**src/rtl/ham_unpack_if.sv**
```systemverilog
// rtl/ham_unpack_if.sv - codeword-in / byte-out handshake bundle for ham_unpack
interface ham_unpack_if;
  logic        in_valid;
  logic        in_ready;
  logic [15:1] in_word;
  logic        out_valid;
  logic        out_ready;
  logic [7:0]  out_byte;
  logic        out_last;

  modport slave (
    input  in_valid, in_word, out_ready,
    output in_ready, out_valid, out_byte, out_last
  );

  modport master (
    output in_valid, in_word, out_ready,
    input  in_ready, out_valid, out_byte, out_last
  );
endinterface

```
**src/rtl/ham_unpack.sv**
```systemverilog
// rtl/ham_unpack.sv - strips Hamming(15,11) parity and packs payloads LSB-first into bytes
module ham_unpack #(
  parameter int CNT_W = 16
) (
  input  logic             clock,
  input  logic             reset_n,
  ham_unpack_if.slave      bus,
  input  logic             flush,
  output logic             flush_done,
  output logic             syn_err,
  output logic [CNT_W-1:0] word_count
);

  typedef enum logic [1:0] {RUN = 2'd0, DRAIN = 2'd1, PAD = 2'd2} state_t;

  state_t      state, state_n;
  logic [17:0] acc, acc_n;
  logic [4:0]  cnt, cnt_n;
  logic        done_n;
  logic [10:0] d;
  logic [17:0] d_ext;
  logic [3:0]  syn;
  logic [7:0]  pad_mask;
  logic        out_valid_i, in_ready_i, in_fire, out_fire;

  assign d = {bus.in_word[15], bus.in_word[14], bus.in_word[13], bus.in_word[12],
              bus.in_word[11], bus.in_word[10], bus.in_word[9],  bus.in_word[7],
              bus.in_word[6],  bus.in_word[5],  bus.in_word[3]};
  assign d_ext = {7'd0, d};

  // Syndrome is the XOR of the indices of all set bits; zero for a clean codeword.
  always_comb begin
    syn = '0;
    for (int i = 1; i <= 15; i++) begin
      if (bus.in_word[i]) syn = syn ^ 4'(i);
    end
  end

  always_comb begin
    for (int i = 0; i < 8; i++) pad_mask[i] = (5'(i) < cnt);
  end

  // in_ready looks through out_ready so a full byte can leave while a word lands.
  assign out_valid_i = (state == PAD) || (cnt >= 5'd8);
  assign in_ready_i  = (state == RUN) &&
                       ((cnt <= 5'd7) || ((cnt <= 5'd15) && out_valid_i && bus.out_ready));
  assign in_fire     = bus.in_valid && in_ready_i;
  assign out_fire    = out_valid_i && bus.out_ready;

  assign bus.out_valid = out_valid_i;
  assign bus.in_ready  = in_ready_i;
  assign bus.out_last  = (state == PAD);
  assign bus.out_byte  = (state == PAD) ? (acc[7:0] & pad_mask) : acc[7:0];

  always_comb begin
    state_n = state;
    acc_n   = acc;
    cnt_n   = cnt;
    done_n  = 1'b0;

    case (state)
      RUN: begin
        if (flush) state_n = DRAIN;
      end
      DRAIN: begin
        if (cnt < 5'd8) begin
          if (cnt == 5'd0) begin
            done_n  = 1'b1;
            state_n = RUN;
          end else begin
            state_n = PAD;
          end
        end
      end
      PAD: begin
        if (out_fire) begin
          done_n  = 1'b1;
          state_n = RUN;
        end
      end
      default: state_n = RUN;
    endcase

    if (state == PAD) begin
      if (out_fire) begin
        acc_n = '0;
        cnt_n = '0;
      end
    end else if (in_fire && out_fire) begin
      acc_n = (acc >> 8) | (d_ext << (cnt - 5'd8));
      cnt_n = cnt + 5'd3;
    end else if (out_fire) begin
      acc_n = acc >> 8;
      cnt_n = cnt - 5'd8;
    end else if (in_fire) begin
      acc_n = acc | (d_ext << cnt);
      cnt_n = cnt + 5'd11;
    end
  end

  always_ff @(posedge clock or negedge reset_n) begin
    if (!reset_n) begin
      state      <= RUN;
      acc        <= '0;
      cnt        <= '0;
      flush_done <= 1'b0;
      syn_err    <= 1'b0;
      word_count <= '0;
    end else begin
      state      <= state_n;
      acc        <= acc_n;
      cnt        <= cnt_n;
      flush_done <= done_n;
      if (in_fire) begin
        word_count <= word_count + 1'b1;
        if (syn != 4'd0) syn_err <= 1'b1;
      end
    end
  end

endmodule

```
**src/flat_wrapper.sv**
```systemverilog
// flat-port wrapper written by rule: the top's interface ports become plain ports
module ham_unpack_flat 
#(
  parameter int CNT_W = 16
)
  (clock, reset_n, flush, flush_done, syn_err, word_count, bus_in_valid, bus_in_word, bus_out_ready, bus_in_ready, bus_out_valid, bus_out_byte, bus_out_last);
  ham_unpack_if bus_i ();
  input  logic clock;
  input  logic reset_n;
  input  logic flush;
  output logic flush_done;
  output logic syn_err;
  output logic [CNT_W-1:0] word_count;
  input wire logic [$bits(bus_i.in_valid)-1:0] bus_in_valid;
  input wire logic [$bits(bus_i.in_word)-1:0] bus_in_word;
  input wire logic [$bits(bus_i.out_ready)-1:0] bus_out_ready;
  output wire logic [$bits(bus_i.in_ready)-1:0] bus_in_ready;
  output wire logic [$bits(bus_i.out_valid)-1:0] bus_out_valid;
  output wire logic [$bits(bus_i.out_byte)-1:0] bus_out_byte;
  output wire logic [$bits(bus_i.out_last)-1:0] bus_out_last;
  assign bus_i.in_valid = bus_in_valid;
  assign bus_i.in_word = bus_in_word;
  assign bus_i.out_ready = bus_out_ready;
  assign bus_in_ready = bus_i.in_ready;
  assign bus_out_valid = bus_i.out_valid;
  assign bus_out_byte = bus_i.out_byte;
  assign bus_out_last = bus_i.out_last;
  ham_unpack #(.CNT_W(CNT_W)) u_core (.clock(clock), .reset_n(reset_n), .bus(bus_i), .flush(flush), .flush_done(flush_done), .syn_err(syn_err), .word_count(word_count));
endmodule
```
**config.mk**
```make
export PLATFORM = ihp-sg13g2
export DESIGN_NAME = ham_unpack_flat
export DESIGN_NICKNAME = d
export VERILOG_FILES = /design/src/rtl/ham_unpack_if.sv /design/src/rtl/ham_unpack.sv /design/src/flat_wrapper.sv
export SDC_FILE = /design/constraint.sdc
export NUM_CORES = 1
export LEC_CHECK = 0
export BUFFER_PORTS_ARGS = -buffer_cell sg13g2_buf_4
export CAP_MARGIN = 20
export CORE_UTILIZATION = 62
export DETAILED_ROUTE_END_ITERATION = 10
export PLACE_DENSITY = 0.95
export SETUP_SLACK_MARGIN = 0.3
export SYNTH_ARGS = -nofsm -noshare
export SYNTH_HDL_FRONTEND = slang
export SYNTH_SLANG_ARGS = --single-unit
```
**constraint.sdc**
```tcl
create_clock -name clock -period 1.89 [get_ports clock]
set_input_delay 0.378 -clock clock [delete_from_list [all_inputs] [get_ports clock]]
set_output_delay 0.378 -clock clock [all_outputs]
set_load 0.1 [all_outputs]
```
# Word-level counts from Yosys, hierarchy flattened
# Index checks and enable logic that the tools add are counted.
dict set report word_totals {
  regBits 43
  in_bits 20
  wordCells 96
}
dict set report classes {
  n_addsub 4
  magnitude_cmp 12
  eq_ne 5
  shift 2
  muxes 35
  bitwise_logic 17
  reduce_logical 15
}
# cell n
set ops {}
lappend ops {{$mux 18} 5}
lappend ops {{$shl 11x5->18} 2}
lappend ops {{$mux 4} 8}
lappend ops {{$mux 5} 5}
lappend ops {{$lt 3x5->1 const A} 4}
lappend ops {{$or 10x18->18} 1}
lappend ops {{$or 18x18->18} 1}
lappend ops {{$add 16x1->16 const B} 1}
lappend ops {{$mux 2} 6}
lappend ops {{$mux 3} 4}
lappend ops {{$not 2->2} 6}
lappend ops {{$not 3->3} 4}
lappend ops {{$lt 1x5->1 const A} 2}
lappend ops {{$lt 2x5->1 const A} 2}
lappend ops {{$and 8x8->8} 1}
lappend ops {{$mux 8} 1}
lappend ops {{$logic_and 1x1->1} 6}
lappend ops {{$pmux 2 s3} 1}
lappend ops {{$add 5x2->5 const B} 1}
lappend ops {{$add 5x4->5 const B} 1}
lappend ops {{$ge 5x4->1 const B} 1}
lappend ops {{$le 5x3->1 const B} 1}
lappend ops {{$le 5x4->1 const B} 1}
lappend ops {{$logic_not 5->1} 1}
lappend ops {{other kinds (16)} 24}

# Longest topological paths before layout
# Gate-level depths: netlist (run 1).
dict set report depth {
  word_depth 28
  depth_mapped 8
}

# Worst setup path after synthesis (run 1)
# No wires, ideal clock.
dict set report synth_path {
  kind {reg2out}
  startpoint {reg u_core.state[0]}
  endpoint {out bus_out_byte[0]}
  t_arrival_ns 1.343
  required_ns 1.512
  setup_slack_ns 0.169
  stages_incl_launch_ff 4
  path_buffers 0
  path_cell_list {dfrbpq_1 nand2b_1 inv_1 a21oi_1}
}
dict set report synth_between {
  elab_chain_cells 2
}
# item line_no
set synth_lines {}
lappend synth_lines {{from (decl)} ham_unpack.sv:16} ;# state_t state, state_n;
lappend synth_lines {{from (signal assigned)} ham_unpack.sv:110} ;# state <= state_n;
lappend synth_lines {{$eq 2x2->1} --}
lappend synth_lines {{named net bus_out_last} flat_wrapper.sv:20} ;# output wire logic [$bits(bus_i.out_last)-1:0] bus_out_last;
lappend synth_lines {{$mux 8} ham_unpack.sv:53} ;# assign bus.out_byte = (state == PAD) ? (acc[7:0] & pad_mask) : acc[7:0];
lappend synth_lines {{to (decl)} flat_wrapper.sv:19} ;# output wire logic [$bits(bus_i.out_byte)-1:0] bus_out_byte;
# The timed path passes the listed nets, and every way through them passes these cells.

# Final worst setup path (run 1)
dict set report layout_path {
  startpoint {reg u_core.cnt[1]}
  endpoint {out bus_out_byte[2]}
}
dict set report layout_between {
  elab_chain_cells 3
}
# item line_no
set layout_lines {}
lappend layout_lines {{from (decl)} ham_unpack.sv:18} ;# logic [4:0] cnt, cnt_n;
lappend layout_lines {{from (signal assigned)} ham_unpack.sv:112} ;# cnt <= cnt_n;
lappend layout_lines {{$lt 2x5->1} ham_unpack.sv:40} ;# for (int i = 0; i < 8; i++) pad_mask[i] = (5'(i) < cnt);
lappend layout_lines {{$and 8x8->8} ham_unpack.sv:53}
lappend layout_lines {{$mux 8} ham_unpack.sv:53}
# No other way between the ends.

==> impl_metrics.json, run 1 <==
{
  "avgRoutedWirePerCell_um": 26.3,
  "cp_data_required_time_ps": 1510,
  "mappedNetlistNets": 354,
  "synthDistinctLibCells": 31,
  "power.total_w": 0.00451,
  "yosysSeqAreaShare_pct": 39.7,
  "netlist.area_leader.share_pct": 39.7,
  "gr_peak_layer": "Metal2",
  "post_synth_most_frequent_cells": "sg13g2_dfrbpq_1, sg13g2_o21ai_1, sg13g2_a21oi_1",
  "number_of_hold_repair_buffers_added_at_the_cts_stage": 0,
  "fmaxAchievable_ghz": 0.652,
  "drt-pass1-iter-count": 5,
  "synthDominantAreaCellType": "sg13g2_dfrbpq_1",
  "area.sequential_mm2": 0.00211,
  "critical_path.reg2reg.startpoint": "u_core.state[0]$_DFFE_PN0P_",
  "synth_most_common_cell": "sg13g2_dfrbpq_1",
  "std_cell_rows": 24,
  "criticalPathCategory": "reg -> out",
  "fin_skew_ps": 7.48,
  "initial_utilization_pct": 63.4,
  "ctsRootBufferMaster": "sg13g2_buf_4",
  "globalRoute.totalOverflow": 0,
  "drt_iter0_markers": 273,
  "critical_path_buf_inv_count": 3,
  "critical_path.startpoint_type": "register",
  "max_fanout_violation_count": 0,
  "num_io_pins": 49,
  "drt_wl_total_um": 10800,
  "worstSkewPairLatency_ps": 230,
  "worst_pin_slew_ps": 383,
  "holdPathStages": 1,
  "setup-tns-final_ps": 0,
  "gr-usage-metal4_pct": 0.677,
  "grt_pass1_wl_um": 17200,
  "internal-power_w": 0.00267,
  "total_leakage_power_nw": 172,
  "vdd_ir_drop_max_uv": 7410,
  "dominant_synthesized_flop_cell": "sg13g2_dfrbpq_1",
  "cp_slowest_cell": "sg13g2_dfrbpq_1",
  "finish.net_count": 427,
  "grt_max_degree": 9,
  "setup_violations": 0,
  "gp_congestion": 0.526,
  "routed-via-count": 2790,
  "grt_setup_unrepaired": "true",
  "metal2_usage_pct": 25.1,
  "reg2regPathDepth": 7,
  "timing.critical_path.fanout_max": 7,
  "antenna_violations_before_repair": 0,
  "register_bit_count_reported_by_yosys": 43,
  "synth.cell_area_mm2": 0.00530,
  "power_density_mw_per_mm2": 720,
  "tritoncts_clock_tree": "built",
  "antenna_cells_inserted": 0,
  "crit_path_start": "u_core.cnt[1]$_DFFE_PN0P_",
  "multi_input_comb_area_mm2": 0.00290,
  "syn_area_per_cell_um2": 15.9,
  "comb_power_share_pct": 51.6,
  "worst_setup_path_end_kind": "output pin",
  "n_fill_cell": 379,
  "use_metal3_pct": 13.5,
  "report.final.slew_viol_count": 0,
  "grt_usage_pct": 9.45,
  "seq_power_share_pct": 39.9,
  "worst-path-stages": 5,
  "fp.dieH_um": 127,
  "antenna_violating_nets_left": 0,
  "die-area_mm2": 0.0162,
  "fp.coreArea_mm2": 0.00836,
  "tapcell.inserted": 0,
  "clock_tree.htree_level_count": 3,
  "slew_headroom_pct": 84.7,
  "min_path_type": "reg -> reg",
  "report.final.hold_viol_count": 0,
  "drc_errors": 0,
  "via_count_of_the_first_global_routing_pass": 2695,
  "hold_path.startpoint": "u_core.word_count[15]$_DFFE_PN0P_",
  "clk_pin_slew_worst_setup_hold_paths_ps": 40,
  "placement.io_buffers": 48,
  "post_route_fraction_of_the_period_consumed_by_the_critical_path_pct": 81.2,
  "chipWidth_um": 127,
  "cts_max_path_buffers": 2,
  "drive_above_1_share_pct": 18.5,
  "cp_cell_sequence": "buf_1 > buf_2 > nand2_1 > a21oi_2 > buf_4",
  "synthesis.yosys.warnings": 1,
  "cp_top_family": "buffers and inverters",
  "total_switching_power_w": 0.00183,
  "synthesis.instances": 334,
  "critical_path_arrival_ps": 1160,
  "numCtsBuffers": 9,
  "final.min_clock_period_ps": 1530,
  "place.detailed.hpwl_um": 8580,
  "part_of_the_power_in_the_clock_network_pct": 8.5,
  "status": "finished, final reports clean",
  "cap_violations": 0,
  "critical_path.max_stage_delay_ps": 240,
  "post_drt_via_cell_ratio": 6.80,
  "synthTopCellsByArea": "sg13g2_dfrbpq_1, sg13g2_xnor2_1, sg13g2_mux2_1",
  "place.detailed.instances": 394,
  "cts.sink_count": 43,
  "area.growth.synth_to_final_pct": 18.0,
  "final_cells": 410,
  "netSwitchingFraction_pct": 40.7
}
## power groups by stage
stage / clock network (W) / logic (W) / registers [W]
CTS: 0.000394 / 0.00228 / 0.00179
global placement: 0 / 0.00221 / 0.00180
finish: 0.000384 / 0.00232 / 0.00180
detailed placement: 0 / 0.00227 / 0.00180
global route: 0.000431 / 0.00247 / 0.00182
floorplan: 0 / 0.00159 / 0.00193
## cell type report
| type | instances | area share [%] |
|---|---|---|
| sequential | 43 | 33.7 |
| clock buffer | 9 | 2.09 |
| timing repair buffer | 81 | 15.3 |
| multi-input combinational | 248 | 46.4 |
| inverter | 24 | 2.09 |
| clock inverter | 5 | 0.435 |
## layer usage
metal	part of all wire (%)	vias to the layer above	wire length, µm
Metal1	-	1352	-
Metal5	0.046	-	5
Metal4	7.0	2	759
Metal2	52	1299	5590
Metal3	41	137	4440
## stage by stage
step | util, % | setup slack (ps) | cell area (µm²) | hold slack (ps)
floorplan | - | 283 | 5320 | 262
global placement | 72.5 | 344 | 6060 | 270
detailed placement | 72.5 | 313 | 6060 | 275
CTS | 74.5 | 269 | 6230 | 286
global route | 74.8 | 259 | 6260 | 297
finish | 74.8 | 355 | 6260 | 281
## cell families (layout without fill, tap and decap cells)
family / count (synthesis) / after routing / share of synthesized area, %
buffers and inverters: 43 / 119 / 6.16
multiplexers: 25 / 25 / 11.2
flip-flops: 43 / 43 / 39.7
AND/OR/NAND/NOR: 112 / 112 / 19.2
XOR/XNOR: 35 / 35 / 9.59
AO/OA/AOI/OAI: 76 / 76 / 14.1
## final timing paths
| kind | end | slack, ps |
|---|---|---|
| worst max-delay path | bus_out_byte[2] | 360 |
| worst min-delay path | u_core.word_count[15]$_DFFE_PN0P_ | 280 |
| worst max register to register | u_core.acc[15]$_DFFE_PN0P_ | 390 |
| worst min register to register | u_core.word_count[15]$_DFFE_PN0P_ | 280 |
| max in group asynchronous | u_core.acc[8]$_DFFE_PN0P_ | 1050 |
| min in group asynchronous | u_core.acc[4]$_DFFE_PN0P_ | 340 |
## what timing repair did
item,in CTS,in global routing
setup buffers,0,2
resized for setup,2,6
endpoints found under the setup margin,4,4
pin swaps,0,1
## cells in the final DEF (no fill, tap or decap), types with 4 or more instances in the layout
cell type        instances
sg13g2_buf_4            58
sg13g2_dfrbpq_1         42
sg13g2_o21ai_1          32
sg13g2_inv_1            29
sg13g2_buf_1            26
sg13g2_xnor2_1          25
sg13g2_a21oi_1          24
sg13g2_nand2_1          19
sg13g2_nor2_1           18
sg13g2_mux2_1           18
sg13g2_and2_1           13
sg13g2_nand3_1          11
sg13g2_nor3_1           10
sg13g2_xor2_1           10
sg13g2_nor2b_1           7
sg13g2_nand4_1           7
sg13g2_nand2b_1          7
sg13g2_mux4_1            7
sg13g2_a22oi_1           7
sg13g2_or2_1             6
sg13g2_a221oi_1          6
sg13g2_buf_2             6
sg13g2_a21oi_2           4
## worst reg2reg max path, delay by kind of cell (launching register included)
kind / cells / stage delay (ps)
flops: 1 / 220
buf+inv: 2 / 370
compound gates: 4 / 650
simple gates: 1 / 140
## sequential cells by signal, summed over array words and instances (netlist names)
register / cells
u_core.acc: 18
u_core.cnt: 5
u_core.flush_done: 1
u_core.state: 2
u_core.syn_err: 1
u_core.word_count: 16
No activity file was read; power rests on OpenSTA's default activity.
==> inputs of run 2 (changes only) <==
Settings changed: CORE_UTILIZATION 62 to 58, PLACE_DENSITY 0.95 to 0.93.
Clock period 1.89 ns to 1.6 ns, I/O delays scaled along.
==> impl_metrics.json, run 2 (same netlist as run 1, synthesis figures left out) <==
{
  "std_cell_rows": 24,
  "final.min_clock_period_ps": 1370,
  "slew_headroom_pct": 91.2,
  "netSwitchingFraction_pct": 40.3,
  "avgRoutedWirePerCell_um": 29.5,
  "timing.critical_path.to": "bus_out_byte[2]",
  "number_of_hold_repair_buffers_added_at_the_cts_stage": 0,
  "fmaxAchievable_ghz": 0.728,
  "final_common_cell": "sg13g2_buf_4",
  "layout_common_cells": "sg13g2_buf_4, sg13g2_buf_1, sg13g2_o21ai_1, sg13g2_dfrbpq_1, sg13g2_inv_1",
  "post_route_fraction_of_the_period_consumed_by_the_critical_path_pct": 85.8,
  "finish.utilization_pct": 79.1,
  "min_path_type": "in -> reg",
  "worst_setup_path_end_kind": "output pin",
  "placement.io_buffers": 48,
  "initial_utilization_pct": 61.5,
  "place.detailed.hpwl_um": 8870,
  "max_flop_register": "u_core.acc",
  "criticalPathCategory": "reg -> out",
  "report.final.hold_viol_count": 0,
  "vdd_ir_drop_max_uv": 5770,
  "cp_slowest_cell": "sg13g2_dfrbpq_2",
  "clk_pin_slew_worst_setup_hold_paths_ps": 50,
  "fp.dieH_um": 131,
  "area.growth.synth_to_final_pct": 28.7,
  "place.detailed.instances": 399,
  "drc_errors": 0,
  "final_cells": 445,
  "cp_cell_sequence": "nand2b_2 > buf_2 > nor3_2 > a21oi_2 > buf_8",
  "antenna_cells_inserted": 0,
  "setup_violations": 0,
  "cts_max_path_buffers": 2,
  "comb_power_share_pct": 56.3,
  "post_drt_via_cell_ratio": 7.01,
  "antenna_violations_before_repair": 0,
  "grt_setup_unrepaired": "true",
  "setup-tns-final_ps": 0,
  "holdPathStages": 2,
  "grt_max_degree": 9,
  "critical_path.reg2reg.startpoint": "u_core.state[0]$_DFFE_PN0P_",
  "worst_pin_slew_ps": 222,
  "final.setup.worst_slack_ps": 227,
  "part_of_the_power_in_the_clock_network_pct": 7.8,
  "critical_path.max_stage_delay_ps": 200,
  "gp_congestion": 0.531,
  "biggestRegsByFlops": "u_core.acc x18, u_core.word_count x16, u_core.cnt x5",
  "grt_pass1_wl_um": 18400,
  "n_fill_cell": 300,
  "status": "finished, final reports clean",
  "grt_usage_pct": 9.43,
  "drt_wl_total_um": 13100,
  "antenna_violating_nets_left": 0,
  "globalRoute.totalOverflow": 0,
  "multi_input_comb_area_mm2": 0.00296,
  "area.sequential_mm2": 0.00213,
  "critical_path.startpoint_type": "register",
  "max_fanout_violation_count": 0,
  "ctsRootBufferMaster": "sg13g2_buf_4",
  "total_leakage_power_nw": 179,
  "power.total_w": 0.00593,
  "worst_r2r_endpoint": "u_core.word_count[13]$_DFFE_PN0P_",
  "critical_path_arrival_ps": 1050,
  "tapcell.inserted": 0,
  "num_io_pins": 49,
  "seq_power_share_pct": 35.8,
  "drt_iter0_markers": 254,
  "clock_tree.htree_level_count": 3,
  "tritoncts_clock_tree": "built",
  "pre_cts_slack_ps": 103,
  "drive_above_1_share_pct": 27.4,
  "drt-pass1-iter-count": 5,
  "internal-power_w": 0.00354,
  "chipWidth_um": 131,
  "cap_violations": 0,
  "numCtsBuffers": 9,
  "cp_data_required_time_ps": 1280,
  "routed-via-count": 3121,
  "die-area_mm2": 0.0171,
  "crit_path_start": "u_core.state[0]$_DFFE_PN0P_",
  "ff2ff_setup_slack_ps": 300,
  "timing.critical_path.fanout_max": 4,
  "report.final.slew_viol_count": 0,
  "fp.coreArea_mm2": 0.00862,
  "reg2regPathDepth": 7,
  "power_density_mw_per_mm2": 869,
  "fin_skew_ps": 8.24,
  "finish.net_count": 462,
  "total_switching_power_w": 0.00239,
  "largest_reg_flops": 18,
  "cts.sink_count": 43,
  "via_count_of_the_first_global_routing_pass": 2835,
  "worstSkewPairLatency_ps": 230
}
## run 2: changes by cell type in the layout (fill, tap and decap cells not counted), moves of 3 or more
cell,change
sg13g2_inv_1,-3
sg13g2_buf_1,+15
sg13g2_nor3_2,+3
sg13g2_a21oi_1,-3
sg13g2_nor3_1,-3
sg13g2_inv_2,+3
sg13g2_a21oi_2,+3
sg13g2_buf_8,+15
sg13g2_buf_4,-5
sg13g2_dfrbpq_2,+10
sg13g2_buf_2,+10
sg13g2_dfrbpq_1,-10
## run 2: how the worst min path moves through the flow
stage | slack [ps] | endpoint | start
after floorplan | 260 | u_core.acc[12]$_DFFE_PN0P_ | u_core.acc[12]$_DFFE_PN0P_
after global placement | 270 | u_core.word_count[15]$_DFFE_PN0P_ | u_core.word_count[15]$_DFFE_PN0P_
after detailed placement | 280 | u_core.word_count[15]$_DFFE_PN0P_ | u_core.word_count[15]$_DFFE_PN0P_
after CTS | 260 | u_core.state[1]$_DFFE_PN0P_ | bus_out_ready
after global routing | 270 | u_core.state[1]$_DFFE_PN0P_ | bus_out_ready
final | 280 | u_core.state[1]$_DFFE_PN0P_ | bus_out_ready
## run 2: through the flow
stage / cell area [µm²] / hold slack [ps]
3_3_place_gp: 6130 / 273
2_1_floorplan: 5350 / 262
3_5_place_dp: 6130 / 280
5_1_grt: 6820 / 266
4_1_cts: 6540 / 256
6_report: 6820 / 282
## run 2: critical path: cells and delay by family (launching register included)
kind	cells	cell delay, ps
buf+inv	2	220
compound gates	1	120
flops	1	200
simple gates	2	300
## run 2: final cells by class
type / instances / area share [%]
flip-flops and latches: 43 / 31.2
clock inverters: 5 / 0.399
inverters: 24 / 2.00
multi-input cells: 248 / 43.5
clock buffers: 9 / 1.92
repair buffers: 116 / 21.0
## run 2: layer usage
layer	vias up	GRT usage [%]	routed length, µm
Metal5	-	0	96
Metal4	14	0.493	1520
Metal3	249	13.1	5250
Metal2	1431	25.9	6260
Metal1	1427	-	-
## run 2: timing repair
item,CTS,global route
gates resized for setup,29,24
pin swaps,6,15
setup buffers,11,21
setup endpoints to repair,22,39
## run 2: power by group through the flow
stage / Sequential, W / Clock (W) / Combinational, W
final: 0.00213 / 0.000465 / 0.00334
after global routing: 0.00215 / 0.000516 / 0.00351
after CTS: 0.00211 / 0.000474 / 0.00299
after detailed placement: 0.00213 / 0 / 0.00274
after global placement: 0.00212 / 0 / 0.00267
after floorplan: 0.00229 / 0 / 0.00189
==> inputs of run 3 (changes only) <==
Settings changed: BUFFER_PORTS_ARGS -buffer_cell sg13g2_buf_4 to unset, CELL_PAD_IN_SITES_DETAIL_PLACEMENT set to 1, CELL_PAD_IN_SITES_GLOBAL_PLACEMENT set to 1, CORE_UTILIZATION 58 to 50, DONT_BUFFER_PORTS set to 1, PLACE_DENSITY 0.93 to 0.92.
==> impl_metrics.json, run 3 (same netlist as run 1, synthesis figures left out) <==
{
  "status": "finished, final reports clean",
  "post_drt_via_cell_ratio": 7.53,
  "routed-via-count": 3170,
  "final_common_cell": "sg13g2_buf_1",
  "power_density_mw_per_mm2": 946,
  "drt_iter0_markers": 356,
  "drt_wl_total_um": 16000,
  "num_io_pins": 49,
  "via_count_of_the_first_global_routing_pass": 3013,
  "total_leakage_power_nw": 221,
  "numCtsBuffers": 9,
  "min_path_type": "in -> async",
  "report.final.hold_viol_count": 0,
  "detailed_place.area_mm2": 0.00560,
  "n_fill_cell": 676,
  "vdd_ir_drop_max_uv": 12200,
  "cts.sink_count": 43,
  "fp.dieH_um": 138,
  "gp_congestion": 0.548,
  "setup-tns-final_ps": 0,
  "drive_above_1_share_pct": 20.4,
  "worst_setup_path_end_kind": "output pin",
  "tapcell.inserted": 0,
  "fmaxAchievable_ghz": 0.738,
  "clk_pin_slew_worst_setup_hold_paths_ps": 50,
  "max_fanout_violation_count": 0,
  "fin_skew_ps": 11.5,
  "timing.critical_path.fanout_max": 8,
  "criticalPathCategory": "reg -> out",
  "grt_max_degree": 44,
  "use_metal3_pct": 14.1,
  "max_flop_register": "u_core.acc",
  "finish.net_count": 436,
  "setup_violations": 0,
  "report.final.slew_viol_count": 0,
  "gr_peak_layer": "Metal2",
  "number_of_hold_repair_buffers_added_at_the_cts_stage": 0,
  "biggestRegsByFlops": "u_core.acc x18, u_core.word_count x16, u_core.cnt x5",
  "critical_path.startpoint_type": "register",
  "ctsRootBufferMaster": "sg13g2_buf_4",
  "die-area_mm2": 0.0190,
  "drc_errors": 0,
  "place.detailed.hpwl_um": 9370,
  "layout_common_cells": "sg13g2_buf_1, sg13g2_o21ai_1, sg13g2_dfrbpq_1, sg13g2_inv_1, sg13g2_xnor2_1",
  "antenna_violations_before_repair": 0,
  "antenna_violating_nets_left": 0,
  "placement.io_buffers": 0,
  "gr-usage-metal4_pct": 1.21,
  "grt_setup_unrepaired": "true",
  "largest_reg_flops": 18,
  "chipWidth_um": 138,
  "globalRoute.totalOverflow": 0,
  "final.min_clock_period_ps": 1350,
  "metal2_usage_pct": 26.6,
  "cp_data_required_time_ps": 1280,
  "hold-worst-slack_ps": 175,
  "clock_tree.htree_level_count": 3,
  "fp.coreArea_mm2": 0.0100,
  "initial_utilization_pct": 52.7,
  "avgRoutedWirePerCell_um": 38.1,
  "std_cell_rows": 26,
  "critical_path_arrival_ps": 1030,
  "grt_pass1_wl_um": 21600,
  "finalInstanceArea_mm2": 0.00632,
  "cts_max_path_buffers": 2,
  "grt_usage_pct": 10.0,
  "drt-pass1-iter-count": 5,
  "multi_input_comb_area_mm2": 0.00297,
  "worstSkewPairLatency_ps": 240,
  "worst_pin_slew_ps": 517,
  "antenna_cells_inserted": 0,
  "tritoncts_clock_tree": "built",
  "post_route_fraction_of_the_period_consumed_by_the_critical_path_pct": 84.7,
  "cap_violations": 0,
  "area.growth.synth_to_final_pct": 19.2,
  "area.sequential_mm2": 0.00213,
  "slew_headroom_pct": 79.4
}
run 3: layout make-up:
class,instances,area share [%]
Multi-Input combinational cell,248,47.0
Clock inverter,5,0.431
Timing Repair Buffer,90,14.4
Clock buffer,11,2.30
Sequential cell,43,33.7
Inverter,24,2.21
run 3: worst paths after layout:
path	start	endpoint	slack, ps	cells past startpoint
max reg2reg	u_core.state[0]$_DFFE_PN0P_	u_core.acc[5]$_DFFE_PN0P_	250	9
max in group asynchronous	reset_n	u_core.word_count[9]$_DFFE_PN0P_	1370	0
min	reset_n	u_core.acc[11]$_DFFE_PN0P_	180	0
max	u_core.cnt[0]$_DFFE_PN0P_	bus_out_byte[0]	250	4
min reg2reg	u_core.acc[14]$_DFFE_PN0P_	u_core.acc[14]$_DFFE_PN0P_	310	2
min in group clock	bus_out_ready	u_core.state[1]$_DFFE_PN0P_	200	1
run 3: worst max-delay path: stages (launching register included):
cell	delay [ps]
sg13g2_dfrbpq_2	260
sg13g2_nor3_2	170
sg13g2_and2_2	160
sg13g2_a21oi_2	80
sg13g2_buf_8	120
run 3: routing by layer:
metal | up-vias | routed length (µm)
Metal1 | 1374 | -
Metal2 | 1543 | 8050
Metal4 | 9 | 1660
Metal3 | 244 | 6270
Metal5 | - | 45
run 3: what timing repair did:
action	4_1_cts	5_1_grt
endpoints found under the hold margin	0	0
setup endpoints to repair	35	37
pin swaps	9	14
resized for setup	28	30
setup buffers	20	18
run 3: power breakdown:
part,internal [W],switching [W]
Sequential,0.00194,0.000227
Combinational,0.00124,0.00206
Clock,0.000230,0.000275
Total,0.00341,0.00256
run 3: through the flow:
step                      cells  setup WS (ps)  util, %  total power [W]
after floorplan             334            283        -          0.00418
after global placement      367            218     55.7          0.00464
after detailed placement    367            147     55.7          0.00476
after CTS                   403            255     60.3          0.00548
after global routing        421            180     62.9          0.00621
final                       421            245     62.9          0.00598
